[src/rtl/tcm_exec_ctrl_if.sv]
// Board/core-side signal bundle of the two-counter machine execution controller.
// The controller attaches through the slave modport, the board/core side through master.
interface tcm_exec_ctrl_if #(
  parameter int CNT_W = 16
);
  logic             clockButton;
  logic             run;
  logic             clear;
  logic             halt;
  logic [7:0]       pc;
  logic [7:0]       bp_addr;
  logic             bp_en;
  logic             core_en;
  logic [1:0]       state;
  logic [CNT_W-1:0] cycles;
  logic [1:0]       stop_cause;

  modport master (
    output clockButton, run, clear, halt, pc, bp_addr, bp_en,
    input  core_en, state, cycles, stop_cause
  );

  modport slave (
    input  clockButton, run, clear, halt, pc, bp_addr, bp_en,
    output core_en, state, cycles, stop_cause
  );
endinterface

[src/rtl/tcm_exec_ctrl.sv]
// Execution controller: free-run, debounced single-step, PC breakpoint, HALT stop.
// Optional run-length watchdog is built only when TCM_CTRL_WDOG_EN is defined.
module tcm_exec_ctrl #(
  parameter int DEBOUNCE_CYCLES = 16,
  parameter int MAX_RUN         = 1000,
  parameter int CNT_W           = 16
) (
  input logic             CLK,
  input logic             reset,
  tcm_exec_ctrl_if.slave  bus
);

  typedef enum logic [1:0] {
    IDLE    = 2'd0,
    RUN     = 2'd1,
    STEP    = 2'd2,
    STOPPED = 2'd3
  } state_t;

  localparam int DB_W = $clog2(DEBOUNCE_CYCLES + 1);

  function automatic logic [CNT_W-1:0] sat_inc(input logic [CNT_W-1:0] v);
    return (&v) ? v : v + CNT_W'(1);
  endfunction

  state_t           st;
  logic [1:0]       cause;
  logic [CNT_W-1:0] cycles;
  logic             bp_skip;
  logic             bp_hit;
  logic             wd_hit;
  logic             en;

  logic             btn_p0, btn_p1;
  logic             db_level;
  logic [DB_W-1:0]  db_cnt;
  logic             step_req;

  // Stage p0/p1: two-flop synchronizer, then a level must hold for DEBOUNCE_CYCLES samples
  always_ff @(posedge CLK or negedge reset) begin
    if (!reset) begin
      btn_p0   <= 1'b0;
      btn_p1   <= 1'b0;
      db_level <= 1'b0;
      db_cnt   <= '0;
      step_req <= 1'b0;
    end else begin
      btn_p0   <= bus.clockButton;
      btn_p1   <= btn_p0;
      step_req <= 1'b0;
      if (btn_p1 == db_level) begin
        db_cnt <= '0;
      end else if (db_cnt == DB_W'(DEBOUNCE_CYCLES - 1)) begin
        db_cnt   <= '0;
        db_level <= btn_p1;
        step_req <= btn_p1;
      end else begin
        db_cnt <= db_cnt + DB_W'(1);
      end
    end
  end

`ifdef TCM_CTRL_WDOG_EN
  localparam int RL_W = $clog2(MAX_RUN + 1);
  logic [RL_W-1:0] run_len;

  assign wd_hit = (run_len == RL_W'(MAX_RUN));

  // Re-armed on every IDLE cycle so each RUN episode starts its budget from zero
  always_ff @(posedge CLK or negedge reset) begin
    if (!reset) begin
      run_len <= '0;
    end else if (bus.clear || st == IDLE) begin
      run_len <= '0;
    end else if (st == RUN && en) begin
      run_len <= run_len + RL_W'(1);
    end
  end
`else
  logic unused_max_run;
  assign unused_max_run = (MAX_RUN == 0);
  assign wd_hit         = 1'b0;
`endif

  assign bp_hit = bus.bp_en & (bus.pc == bus.bp_addr) & ~bp_skip;

  always_comb begin
    en = 1'b0;
    case (st)
      RUN:     en = bus.run & ~bus.halt & ~bp_hit & ~wd_hit;
      STEP:    en = ~bus.halt;
      default: en = 1'b0;
    endcase
  end

  always_ff @(posedge CLK or negedge reset) begin
    if (!reset) begin
      st      <= IDLE;
      cause   <= 2'd0;
      cycles  <= '0;
      bp_skip <= 1'b0;
    end else begin
      if (bus.clear)  cycles <= '0;
      else if (en)    cycles <= sat_inc(cycles);

      case (st)
        IDLE: begin
          if (bus.clear) begin
            cause <= 2'd0;
          end else if (bus.halt) begin
            st    <= STOPPED;
            cause <= 2'd1;
          end else if (bus.run) begin
            st      <= RUN;
            bp_skip <= 1'b1;
          end else if (step_req) begin
            st <= STEP;
          end
        end
        RUN: begin
          // Skip only the entry cycle, so a resume from the breakpoint PC moves on
          bp_skip <= 1'b0;
          if (bus.clear) begin
            st    <= IDLE;
            cause <= 2'd0;
          end else if (bus.halt) begin
            st    <= STOPPED;
            cause <= 2'd1;
          end else if (bp_hit) begin
            st    <= STOPPED;
            cause <= 2'd2;
          end else if (wd_hit) begin
            st    <= STOPPED;
            cause <= 2'd3;
          end else if (!bus.run) begin
            st <= IDLE;
          end
        end
        STEP: begin
          if (bus.clear) begin
            st    <= IDLE;
            cause <= 2'd0;
          end else if (bus.halt) begin
            st    <= STOPPED;
            cause <= 2'd1;
          end else begin
            st <= IDLE;
          end
        end
        STOPPED: begin
          if (bus.clear) begin
            st    <= IDLE;
            cause <= 2'd0;
          end else if (cause == 2'd2 && step_req) begin
            st    <= STEP;
            cause <= 2'd0;
          end
        end
      endcase
    end
  end

  assign bus.core_en    = en;
  assign bus.state      = st;
  assign bus.cycles     = cycles;
  assign bus.stop_cause = cause;

endmodule

[src/flat_wrapper.sv]
// flat-port wrapper written by rule: the top's interface ports become plain ports
module tcm_exec_ctrl_flat 
#(
  parameter int DEBOUNCE_CYCLES = 16,
  parameter int MAX_RUN         = 1000,
  parameter int CNT_W           = 16
)
  (CLK, reset, bus_clockButton, bus_run, bus_clear, bus_halt, bus_pc, bus_bp_addr, bus_bp_en, bus_core_en, bus_state, bus_cycles, bus_stop_cause);
  tcm_exec_ctrl_if #(.CNT_W(CNT_W)) bus_i ();
  input logic CLK;
  input logic reset;
  input wire logic [$bits(bus_i.clockButton)-1:0] bus_clockButton;
  input wire logic [$bits(bus_i.run)-1:0] bus_run;
  input wire logic [$bits(bus_i.clear)-1:0] bus_clear;
  input wire logic [$bits(bus_i.halt)-1:0] bus_halt;
  input wire logic [$bits(bus_i.pc)-1:0] bus_pc;
  input wire logic [$bits(bus_i.bp_addr)-1:0] bus_bp_addr;
  input wire logic [$bits(bus_i.bp_en)-1:0] bus_bp_en;
  output wire logic [$bits(bus_i.core_en)-1:0] bus_core_en;
  output wire logic [$bits(bus_i.state)-1:0] bus_state;
  output wire logic [$bits(bus_i.cycles)-1:0] bus_cycles;
  output wire logic [$bits(bus_i.stop_cause)-1:0] bus_stop_cause;
  assign bus_i.clockButton = bus_clockButton;
  assign bus_i.run = bus_run;
  assign bus_i.clear = bus_clear;
  assign bus_i.halt = bus_halt;
  assign bus_i.pc = bus_pc;
  assign bus_i.bp_addr = bus_bp_addr;
  assign bus_i.bp_en = bus_bp_en;
  assign bus_core_en = bus_i.core_en;
  assign bus_state = bus_i.state;
  assign bus_cycles = bus_i.cycles;
  assign bus_stop_cause = bus_i.stop_cause;
  tcm_exec_ctrl #(.DEBOUNCE_CYCLES(DEBOUNCE_CYCLES), .MAX_RUN(MAX_RUN), .CNT_W(CNT_W)) u_core (.CLK(CLK), .reset(reset), .bus(bus_i));
endmodule
[config.mk]
export PLATFORM = ihp-sg13g2
export DESIGN_NAME = tcm_exec_ctrl_flat
export DESIGN_NICKNAME = d
export VERILOG_FILES = /design/src/rtl/tcm_exec_ctrl_if.sv /design/src/rtl/tcm_exec_ctrl.sv /design/src/flat_wrapper.sv
export SDC_FILE = /design/constraint.sdc
export NUM_CORES = 1
export LEC_CHECK = 0
export ABC_AREA = 1
export BUFFER_PORTS_ARGS = -buffer_cell sg13g2_buf_2
export CORE_MARGIN = 20
export CORE_UTILIZATION = 55
export CTS_BUF_LIST = sg13g2_buf_4 sg13g2_buf_8
export DETAILED_ROUTE_END_ITERATION = 10
export GPL_ROUTABILITY_DRIVEN = 0
export MAX_ROUTING_LAYER = Metal4
export PLACE_DENSITY = 0.82
export SYNTH_ARGS = -nofsm -noshare
export SYNTH_HDL_FRONTEND = slang
export SYNTH_SLANG_ARGS = --single-unit
[constraint.sdc]
create_clock -name CLK -period 3.19 [get_ports CLK]
set_input_delay 0.1595 -clock CLK [delete_from_list [all_inputs] [get_ports CLK]]
set_output_delay 0.1595 -clock CLK [all_outputs]
set_load 0.02 [all_outputs]
# == Yosys cells after proc, flatten, opt, wreduce, memory -nomap -nowiden ==
# Index checks and enable logic that the tools add are counted.
# word_totals
reg_bits,30
out_inout_bits,21
elab_cells,79
# op_classes
add_sub_neg,2
n_eq_ne,16
muxes,33
n_bitwise,8
n_reduce_logical,11
# op_table
operator,n
16-bit 2-to-1 mux,3
2-bit 2-to-1 mux,19
16-bit by 1-bit adder with 16-bit output (second input constant),1
16-bit AND reduction,1
5-bit 2-to-1 mux,2
8-bit == test,1
2-bit != test (second input constant),4
4-bit by 3-bit != test with 1-bit output (second input constant),2
2-bit one-hot mux with 4 select lines,1
4-bit AND reduction,2
2-bit == test (second input constant),3
2-bit one-hot mux with 3 select lines,1
5-bit by 1-bit adder with 5-bit output (second input constant),1
5-bit by 4-bit == test with 1-bit output (second input constant),1
1-bit 2-to-1 mux,5
5-bit by 4-bit != test with 1-bit output (second input constant),1
1-bit bitwise AND,4
1-bit NOT,4
1-bit one-hot mux with 2 select lines,2
2-bit AND reduction,2
2-bit nonzero test,2
3-bit by 1-bit != test with 1-bit output (second input constant),1
3-bit by 2-bit != test with 1-bit output (second input constant),1
3-bit AND reduction,1
5 further kinds,5

# == Depth between registers and ports, before layout ==
# Gate-level depths: netlist (run 1).
# logic_depth
ltp_word,8
depth_mapped,12

# == Least setup slack after synthesis (run 1) ==
# OpenSTA, ideal clock, no wires.
# synth_timing
kind,reg-to-reg
startpoint,"register u_core.cycles[0], in the netlist u_core.bus.cycles[0]"
endpoint,"register u_core.cycles[14], in the netlist u_core.bus.cycles[14]"
arrival_ns,1.545
required_ns,3.071
setup_slack_ns,1.526
stages_incl_launch_ff,13
period_less_slack_ns,1.664
path_cell_list,dfrbpq_1 -> nand2_2 -> nor3_2 -> nand4_1 -> nor3_2 -> nand4_1 -> nor3_2 -> nand3_1 -> nand2_2 -> nand2_2 -> buf_4 -> nand2_1 -> nand2_1
# synth_via
elab_chain_len,4
# synth_lines
item,line,rtl
start: declaration,tcm_exec_ctrl.sv:28,logic [CNT_W-1:0] cycles;
start signal: assignment,tcm_exec_ctrl.sv:104,else if (en) cycles <= sat_inc(cycles);
16-bit by 1-bit adder with 16-bit output,tcm_exec_ctrl.sv:23,return (&v) ? v : v + CNT_W'(1);
16-bit 2-to-1 mux,tcm_exec_ctrl.sv:23,
16-bit 2-to-1 mux,tcm_exec_ctrl.sv:104,
16-bit 2-to-1 mux,tcm_exec_ctrl.sv:103,if (bus.clear) cycles <= '0;
# Parallel ways exist; a longest one is shown, timed or not. The select of a mux whose other input is x is not followed.
# A chain may end at the register's enable or synchronous reset.

# == Worst setup path in the final report (run 1) ==
# layout_timing
startpoint,"register u_core.cycles[0], in the netlist u_core.bus.cycles[0]"
endpoint,"register u_core.cycles[6], in the netlist u_core.bus.cycles[6]"
# Same word-level chain as after synthesis.

==> qor.txt, run 1 <==
Status -> complete, no violations
Post-route setup TNS -> 0 ps
Mapped Area -> 3050 um2
Finished Cell Area -> 3640 um2
Clock transition at path regs -> 40 ps
Top Ports -> 44
Slew headroom -> 90.0%
Crit path time final -> 2060 ps
Critical path fanouts, max -> 8
Share of cells above drive strength 1 -> 20.5%
Power per cell area -> 263 nW/um2
Clock Latency Late Sink -> 220 ps
Starting Density -> 57.5%
Die height -> 115 um
Die area -> 13100 um2
Core box area -> 5310 um2
Inserted Diodes -> 0
Tapcells -> 0
Drt pass-1 iters -> 4
CTS max path bufs -> 2
Critical Path RT -> 3290 ps
Post-DRT Antenna Nets -> 0
Mean number of vias per cell -> 5.58
TritonCTS buffer count -> 9
Largest net degree at the start of global routing -> 9
P_leak -> 123 nW
Leading area contributor after synthesis -> dfrbpq_1
Clk_skew -> 5.60 ps
Placed cell areas -> 3480 um2
Syn Nets -> 245
Worst IR Drop VDD -> 0.00170 V
Vias in the first global route -> 1546
FF+latch count, synth -> 30
Maxcap violations -> 0
Max-fanout violation count -> 0
Seq/Total Area, Yosys -> 48.1%
TritonCTS clock tree -> done
Via count -> 1578
GRT Total Usage -> 8.82%
Synth cell types -> 22
Final period util -> 64.6%
DP Wirelength -> 4.57 mm
Global-route wire length before repair -> 8.86 mm
RSZ-0062 raised after global routing -> no
Postcts setup bufs -> 0
Final WL -> 5.73 mm
Resize count post-CTS -> 0
GR Overflow Total -> 0
Final Hold Violating Endpoints -> 0
CTS H-tree depth -> 3
Nets -> 306
Root Buffer -> buf_4
Worst Path Class, Setup -> register to register
Clock sink count -> 30
FMAX -> 485 MHz
Die Width -> 115 um
Arrival time worst endpoint -> 2160 ps
Row cnt -> 19
Syn avg cell area -> 13.8 um2
Syn-to-layout area delta -> 19.1%
# fillers -> 267
Post-Syn Instances -> 222
Port buffer count -> 43
Worst setup EP type -> register
Initial antenna violation count -> 0
Yosys top cell area share -> 48.1%
Final setup fails -> 0
1st-iter DRT viols -> 52
Startpoint types -> register
Synth area leaders -> dfrbpq_1 (48%), nand2_1 (10%), nor2_1 (7.8%)
Synth Warn # -> 1
Worst-Margin Slew -> 251 ps
Max Slew Vio Count -> 0
DRC viols -> 0
Routed len/inst -> 20.3 um
Hold WC Path Type -> input pin to async pin
## repair_timing
item                                    4_1_cts  5_1_grt
hold buffers                                  0        1
hold endpoints to repair                      0        1
endpoints found under the setup margin        0        0
## power breakdown
group / switching, mW / internal [mW] / total, mW
clock: 0.0874 / 0.105 / 0.192
sequential: 0.0249 / 0.562 / 0.587
combinational: 0.108 / 0.0687 / 0.177
## area by class of cell
| cell class | count | area (um2) | area share [%] |
|---|---|---|---|
| clock buffers | 9 | 131 | 3.59 |
| clock inverters | 2 | 10.9 | 0.299 |
| inverters | 31 | 169 | 4.64 |
| multi-input cells | 155 | 1360 | 37.5 |
| flip-flops and latches | 30 | 1470 | 40.4 |
| repair buffers | 56 | 494 | 13.6 |
## routing by layer
layer / share of wire (%) / global-route usage, % / wire length (um)
Metal2: 50 / 15.0 / 2890
Metal3: 47 / 10.8 / 2710
Metal4: 2.4 / 0.0753 / 135
Metal5: 0 / - / 0
## cells by family after synthesis
kind of cell,share of synthesized area (%)
AND/OR/NAND/NOR,35.5
buffers and inverters,7.25
flip-flops,48.1
AO/OA/AOI/OAI,5.17
XOR/XNOR,3.33
multiplexers,0.594
## worst max-delay path, stage by stage (launching register included)
cell	delay, ps
dfrbpq_1	240
nand2_2	80
nor3_2	130
nand4_1	200
nor3_2	160
nand4_1	260
nor3_2	150
nand3_1	140
nand2_2	60
buf_1	160
buf_1	190
nand3_1	110
nand2_1	50
## sequential cells by signal, summed over array words and instances, names as in the netlist
register	flops
u_core.bp_skip	1
u_core.btn_p0	1
u_core.btn_p1	1
u_core.bus.cycles	16
u_core.bus.state	2
u_core.bus.stop_cause	2
u_core.db_cnt	5
u_core.db_level	1
u_core.step_req	1
## cells in the final DEF, fill, tap and decap left out, drive strengths merged, types with 2 or more instances in the layout
cell,count
buf,64
nand2,47
inv,33
nor2,33
dfrbpq,30
nor3,21
nand3,18
a21oi,8
o21ai,7
xor2,5
nand4,5
nor2b,2
a22oi,2
xnor2,2
nand3b,2
## stage by stage
step	instances	setup slack [ps]	power, mW	util (%)	hold WS [ps]
finish	283	1130	0.956	68.5	116
global route	283	888	1.00	68.5	90.5
CTS	282	1150	0.962	68.2	19.6
detailed placement	271	1170	0.768	65.5	189
global placement	271	1310	0.764	65.5	185
floorplan	222	1530	0.700	-	184
## path summary, 6_finish.rpt
check / from / end / slack [ps] / cells after the start
max: u_core.bus.cycles[0] / u_core.bus.cycles[6] / 1130 / 12
min: reset / u_core.bus.stop_cause[1] / 120 / 1
max reg2reg: u_core.bus.cycles[0] / u_core.bus.cycles[6] / 1130 / 12
min reg2reg: u_core.btn_p0 / u_core.btn_p1 / 200 / 0
max in group asynchronous: reset / u_core.bus.cycles[8] / 2530 / 3
min in group CLK: bus_run / u_core.bp_skip / 150 / 3
## synthesized netlist by cell type
master / instances
a21oi_1: 8
a22oi_1: 2
buf_1: 4
buf_2: 1
buf_4: 1
dfrbpq_1: 30
inv_1: 31
mux2_1: 1
nand2_1: 44
nand2_2: 3
nand2b_1: 1
nand3_1: 18
nand3b_1: 2
nand4_1: 5
nor2_1: 33
nor2b_1: 2
nor3_1: 18
nor3_2: 3
nor4_1: 1
o21ai_1: 7
xnor2_1: 2
xor2_1: 5
Note: power is estimated with default switching activity, not from simulation.
==> run 2, diff against run 1 <==
==> constraint.sdc (replaced) <==
create_clock -name CLK -period 2.1 [get_ports CLK]
set_input_delay 0.105 -clock CLK [delete_from_list [all_inputs] [get_ports CLK]]
set_output_delay 0.105 -clock CLK [all_outputs]
set_load 0.02 [all_outputs]
==> run 2 against run 1 <==
Cell count is 0.71% higher. Worst hold slack worse by 46 ps. Die area stayed put. Sequential power is 51% higher. Largest cell class unchanged. Cell area is 0.50% higher. Combinational power is 53% higher. Core utilization is 0.34 points higher.
==> qor.txt, run 2 (synthesis results as in run 1) <==
Worst-Margin Slew -> 236 ps (-15.5 ps)
Port buffer count -> 43 (unchanged)
Syn-to-layout area delta -> 19.7%
Place WS -> 174 ps (-995 ps)
Drt pass-1 iters -> 4 (unchanged)
1st-iter DRT viols -> 51 (-1.9%)
Global-route wire length before repair -> 8.76 mm (-1.1%)
Clock sink count -> 30 (unchanged)
Clk_skew -> 5.22 ps (-0.379 ps)
Final WL -> 5.57 mm (-2.9%)
Largest net degree at the start of global routing -> 9 (unchanged)
Core Util, Final -> 68.8% (+0.34 points)
Reg power frac -> 61.3% (about the same)
DRC viols -> 0 (unchanged)
Top Ports -> 44 (unchanged)
Via count -> 1506 (-4.6%)
Vias in the first global route -> 1547 (+0.065%)
Slew headroom -> 90.6% (+0.62 points)
Clock transition at path regs -> 40 ps (about the same)
Arrival time worst endpoint -> 1990 ps (-170 ps)
Slowest cell on crit path -> dfrbpq_1
Nets -> 308 (+0.65%)
Final Hold Violating Endpoints -> 0 (unchanged)
DP Wirelength -> 4.43 mm (-3.0%)
Row cnt -> 19 (unchanged)
FMAX -> 530 MHz (+9.2%)
Die height -> 115 um (unchanged)
Critical Path RT -> 2200 ps (-1090 ps)
Most frequent cells in the layout -> buf_2 (45), nand2_1 (44), inv_1 (33), nor2_1 (33), dfrbpq_1 (30)
Crit path time final -> 1890 ps (-173 ps)
Clk pwr share -> 20.1% (about the same)
Post-DRT Antenna Nets -> 0 (unchanged)
GRT Total Usage -> 8.63% (-0.18 points)
Core box area -> 5310 um2 (unchanged)
Hold WC Path Type -> input pin to async pin
Critical path fanouts, max -> 8 (unchanged)
Final period util -> 89.9% (+25 points)
Starting Density -> 57.5% (unchanged)
Commonest non-fill, non-tap cell in the layout -> buf_2
RSZ-0062 raised after global routing -> no
Power per cell area -> 397 nW/um2 (+51%)
Switching power -> 0.332 mW (+51%)
Worst setup EP type -> register
TritonCTS buffer count -> 9 (unchanged)
Status -> complete, no violations
TritonCTS clock tree -> done
R2R depth -> 13 (+1)
Max Slew Vio Count -> 0 (unchanged)
Initial antenna violation count -> 0 (unchanged)
Startpoint types -> register
Die Width -> 115 um (unchanged)
Die area -> 13100 um2 (unchanged)
Max-fanout violation count -> 0 (unchanged)
GR Overflow Total -> 0 (unchanged)
Mean number of vias per cell -> 5.28 (-5.2%)
Worst IR Drop VDD -> 0.00525 V (+210%)
R2R setup slack -> 210 ps (-920 ps)
Top flop regs -> u_core.bus.cycles (16), u_core.db_cnt (5)
Worst Path Class, Setup -> register to register
Inserted Diodes -> 0 (unchanged)
Maxcap violations -> 0 (unchanged)
Tapcells -> 0 (unchanged)
Power Internal -> 1.12 mW (+52%)
Post-route setup TNS -> 0 ps (unchanged)
Share of cells above drive strength 1 -> 21.1% (+0.56 points)
Logic gate share of total power -> 18.6% (about the same)
Crit-path max cell delay -> 230 ps (-30 ps)
Largest register by flop count -> u_core.bus.cycles
R2r endpoint -> u_core.bus.cycles[7]
CTS max path bufs -> 2 (unchanged)
Fin worst setup slack -> 213 ps (-917 ps)
CTS H-tree depth -> 3 (unchanged)
Root Buffer -> buf_4
Max FFs per register -> 16 (unchanged)
Clock Latency Late Sink -> 220 ps (about the same)
Crit Reg-Reg Startpoint -> u_core.bus.cycles[0]
Switching share of power -> 22.9% (-0.13 points)
Routed len/inst -> 19.5 um (-3.5%)
Final setup fails -> 0 (unchanged)
P_leak -> 120 nW (-2.3%)
Worst-path cell chain -> nand2_2 > nor3_2 > nand4_1 > nor3_2 > nand4_1 > buf_2 > nor3_2 > nand3_1 > nand2_2 > nand2_2 > buf_2 > nand2_1 > nand2_1
-- run 2: metrics by stage --
step / instances / cell area, um2 / hold WS (ps) / total power [mW]
2_1_floorplan: 222 / 3050 / 137 / 1.06
3_3_place_gp: 271 / 3480 / 185 / 1.16
3_5_place_dp: 271 / 3480 / 188 / 1.17
4_1_cts: 283 / 3640 / 64.0 / 1.46
5_1_grt: 285 / 3650 / 51.5 / 1.52
6_report: 285 / 3650 / 70.1 / 1.45
-- run 2: worst max path at each step --
| stage | from | end | slack (ps) |
|---|---|---|---|
| finish | u_core.bus.cycles[0] | u_core.bus.cycles[7] | 210 |
| global route | u_core.bus.cycles[0] | u_core.bus.cycles[13] | 20 |
| CTS | u_core.bus.cycles[0] | u_core.bus.cycles[7] | 170 |
| detailed placement | u_core.bus.cycles[0] | u_core.bus.cycles[7] | 170 |
| global placement | u_core.bus.cycles[0] | u_core.bus.cycles[7] | 310 |
| floorplan | u_core.bus.cycles[0] | u_core.bus.cycles[14] | 440 |
-- run 2: final cells by class --
| type | count | area, um2 |
|---|---|---|
| inverters | 31 | 169 |
| repair buffers | 58 | 512 |
| flip-flops and latches | 30 | 1470 |
| fillers | 275 | 1650 |
| clock inverters | 2 | 10.9 |
| clock buffers | 9 | 131 |
| multi-input cells | 155 | 1360 |
-- run 2: layer usage --
metal	GRT usage, %	share of wire (%)	vias to the layer above	wire, um
Metal5	-	0	-	0
Metal3	9.39	45	20	2520
Metal2	16.3	54	622	2980
Metal1	-	-	864	-
Metal4	0	1.2	0	67
-- run 2: critical path: cells and delay by family (launching register included) --
family	cells	cell delay [ps]
DFF	1	230
buffers and inverters	2	260
and+or+nand+nor	11	1290
-- run 2: repair_timing --
| action | 4_1_cts | 5_1_grt |
|---|---|---|
| setup endpoints to repair | 0 | 11 |
| hold endpoints to repair | 1 | 0 |
| hold buffers | 1 | 0 |
| resized for setup | 0 | 0 |
| setup buffers | 0 | 2 |
-- run 2: power groups by stage --
| stage | logic, mW | registers, mW | clock network [mW] |
|---|---|---|---|
| after CTS | 0.271 | 0.889 | 0.299 |
| after floorplan | 0.148 | 0.916 | 0 |
| final | 0.270 | 0.888 | 0.291 |
| after detailed placement | 0.269 | 0.898 | 0 |
| after global routing | 0.297 | 0.893 | 0.326 |
| after global placement | 0.264 | 0.896 | 0 |
==> run 3, diff against run 2 <==
--- a/config.mk
+++ b/config.mk
@@ -6,14 +6,14 @@
 export NUM_CORES = 1
 export LEC_CHECK = 0
 export ABC_AREA = 1
-export BUFFER_PORTS_ARGS = -buffer_cell sg13g2_buf_2
 export CORE_MARGIN = 20
-export CORE_UTILIZATION = 55
+export CORE_UTILIZATION = 60
 export CTS_BUF_LIST = sg13g2_buf_4 sg13g2_buf_8
 export DETAILED_ROUTE_END_ITERATION = 10
+export DONT_BUFFER_PORTS = 1
 export GPL_ROUTABILITY_DRIVEN = 0
 export MAX_ROUTING_LAYER = Metal4
-export PLACE_DENSITY = 0.82
+export PLACE_DENSITY = 0.79
 export SYNTH_ARGS = -nofsm -noshare
 export SYNTH_HDL_FRONTEND = slang
 export SYNTH_SLANG_ARGS = --single-unit
==> run 3 against run 2 <==
Via count decreased by 0.66%. First-iteration DRC count up 120%. Routed wire length increased by 5.0%. Global-route usage grew 0.76 points. Fmax fell by 0.71%. Worst setup slack got worse by 14 ps. Highest routed layer unchanged. Cell area decreased by 9.2%. Clock skew decreased by 0.75 ps. Die area fell by 5.5%.
==> qor.txt, run 3 (synthesis results as in run 1) <==
FMAX -> 526 MHz (-0.71%)
Wire length on Metal4 -> 147 um (+120%)
Max-fanout violation count -> 0 (unchanged)
Clk_skew -> 4.47 ps (-0.754 ps)
Crit path time final -> 1900 ps (+13.5 ps)
Mean number of vias per cell -> 6.08 (+15%)
CTS max path bufs -> 2 (unchanged)
Slew headroom -> 89.6% (-0.99 points)
Clock transition at path regs -> 40 ps (about the same)
Global-route wire length before repair -> 9.06 mm (+3.4%)
Row cnt -> 18 (-1)
Inserted Diodes -> 0 (unchanged)
Core Util, Final -> 68.6% (-0.21 points)
Max Slew Vio Count -> 0 (unchanged)
Root Buffer -> buf_4
Startpoint types -> register
Largest register by flop count -> u_core.bus.cycles
Post-route setup TNS -> 0 ps (unchanged)
DRC viols -> 0 (unchanged)
TritonCTS clock tree -> done
Most frequent cells in the layout -> nand2_1 (44), inv_1 (33), nor2_1 (33)
Routed len/inst -> 23.8 um (+22%)
Worst setup EP type -> register
DP Wirelength -> 4.39 mm (-1.1%)
Critical Path RT -> 2200 ps (about the same)
Worst IR Drop VDD -> 0.00506 V (-3.6%)
Power per cell area -> 427 nW/um2 (+7.5%)
Maxcap violations -> 0 (unchanged)
Nets -> 269 (-13%)
Post-DRT Antenna Nets -> 0 (unchanged)
Syn-to-layout area delta -> 8.62%
Arrival time worst endpoint -> 2000 ps (about the same)
1st-iter DRT viols -> 111 (+120%)
Starting Density -> 63.2% (+5.7 points)
Die height -> 111 um (-2.8%)
Final WL -> 5.85 mm (+5.0%)
RSZ-0062 raised after global routing -> no
Vias in the first global route -> 1445 (-6.6%)
Core box area -> 4830 um2 (-9.0%)
Share of cells above drive strength 1 -> 6.10% (-15 points)
Final Hold Violating Endpoints -> 0 (unchanged)
Fin worst setup slack -> 199 ps (-13.5 ps)
Top Ports -> 44 (unchanged)
Die Width -> 111 um (-2.8%)
Critical path fanouts, max -> 8 (unchanged)
Final setup fails -> 0 (unchanged)
Max FFs per register -> 16 (unchanged)
Place WS -> 219 ps (+45.9 ps)
Die area -> 12400 um2 (-5.5%)
Clock Latency Late Sink -> 220 ps (about the same)
P_leak -> 108 nW (-11%)
Hold WC Path Type -> input pin to register
Largest net degree at the start of global routing -> 25 (+16)
Postcts setup bufs -> 0 (unchanged)
Worst-Margin Slew -> 261 ps (+24.9 ps)
TritonCTS buffer count -> 9 (unchanged)
Commonest non-fill, non-tap cell in the layout -> nand2_1
Clock sink count -> 30 (unchanged)
Worst Path Class, Setup -> register to register
CTS H-tree depth -> 3 (unchanged)
GRT Total Usage -> 9.40% (+0.76 points)
Port buffer count -> 0 (-100%)
Power Total -> 1.41 mW (-2.4%)
Tapcells -> 0 (unchanged)
Final period util -> 90.5% (+0.64 points)
Status -> complete, no violations
Via count -> 1496 (-0.66%)
# fillers -> 244 (-11%)
GR Overflow Total -> 0 (unchanged)
Initial antenna violation count -> 0 (unchanged)
Top flop regs -> u_core.bus.cycles (16), u_core.db_cnt (5)
Routed length on Metal2 -> 3.05 mm (+2.3%)
Drt pass-1 iters -> 4 (unchanged)
Metal3 WL post-DR -> 2.65 mm (+5.2%)
-- run 3: changes by cell type in the layout (fill, tap and decap cells not counted) --
cell           change
dlygate4sd3_1      +3
buf_2             -45
buf_1              +3
-- run 3: area by class of cell --
cell class,count,area [um2],area share [%]
Clock buffer,9,131,3.94
Clock inverter,2,10.9,0.328
Inverter,31,169,5.09
Multi-Input combinational cell,155,1360,41.1
Sequential cell,30,1470,44.3
Timing Repair Buffer,19,174,5.25
-- run 3: final timing paths --
check | slack (ps) | cells after the start | startpoint | endpoint
max | 200 | 12 | u_core.bus.cycles[1] | u_core.bus.cycles[3]
min | 8 | 2 | bus_run | u_core.bp_skip
max reg2reg | 200 | 12 | u_core.bus.cycles[1] | u_core.bus.cycles[3]
min reg2reg | 200 | 0 | u_core.btn_p0 | u_core.btn_p1
max in group asynchronous | 1270 | 3 | reset | u_core.bus.cycles[14]
min in group asynchronous | 520 | 2 | reset | u_core.bus.stop_cause[1]
-- run 3: per-layer routing --
layer | track usage [%] | vias to the layer above | part of all wire, %
Metal1 | - | 789 | -
Metal3 | 9.99 | 35 | 45
Metal4 | 0 | 0 | 2.5
Metal5 | - | - | 0
Metal2 | 18.0 | 672 | 52
-- run 3: through the flow --
stage / instances / hold WS [ps] / cell area (um2)
after floorplan: 222 / 137 / 3050
after global placement: 227 / 137 / 3080
after detailed placement: 227 / 137 / 3080
after CTS: 242 / 4.06 / 3290
after global routing: 246 / 12.3 / 3320
final: 246 / 8.39 / 3320
-- run 3: power by group --
group          total (mW)  switching [mW]  internal, mW
Sequential          0.907          0.0531         0.854
Clock               0.293           0.134         0.159
Combinational       0.215           0.138        0.0771
Total                1.41           0.325          1.09
-- run 3: timing repair --
action | in CTS | in global routing
hold buffers | 4 | 0
gates resized for setup | 0 | 0
hold endpoints to repair | 26 | 0
-- run 3: critical path, stage by stage, from the launching register on --
cell,delay [ps]
dfrbpq_1,190
nand2_2,70
nor3_2,120
nand4_1,200
nor3_2,160
nand4_1,240
nor3_2,150
nand3_1,150
nand2_2,100
nand2_2,110
buf_1,170
nand2_1,70
nand2_1,50
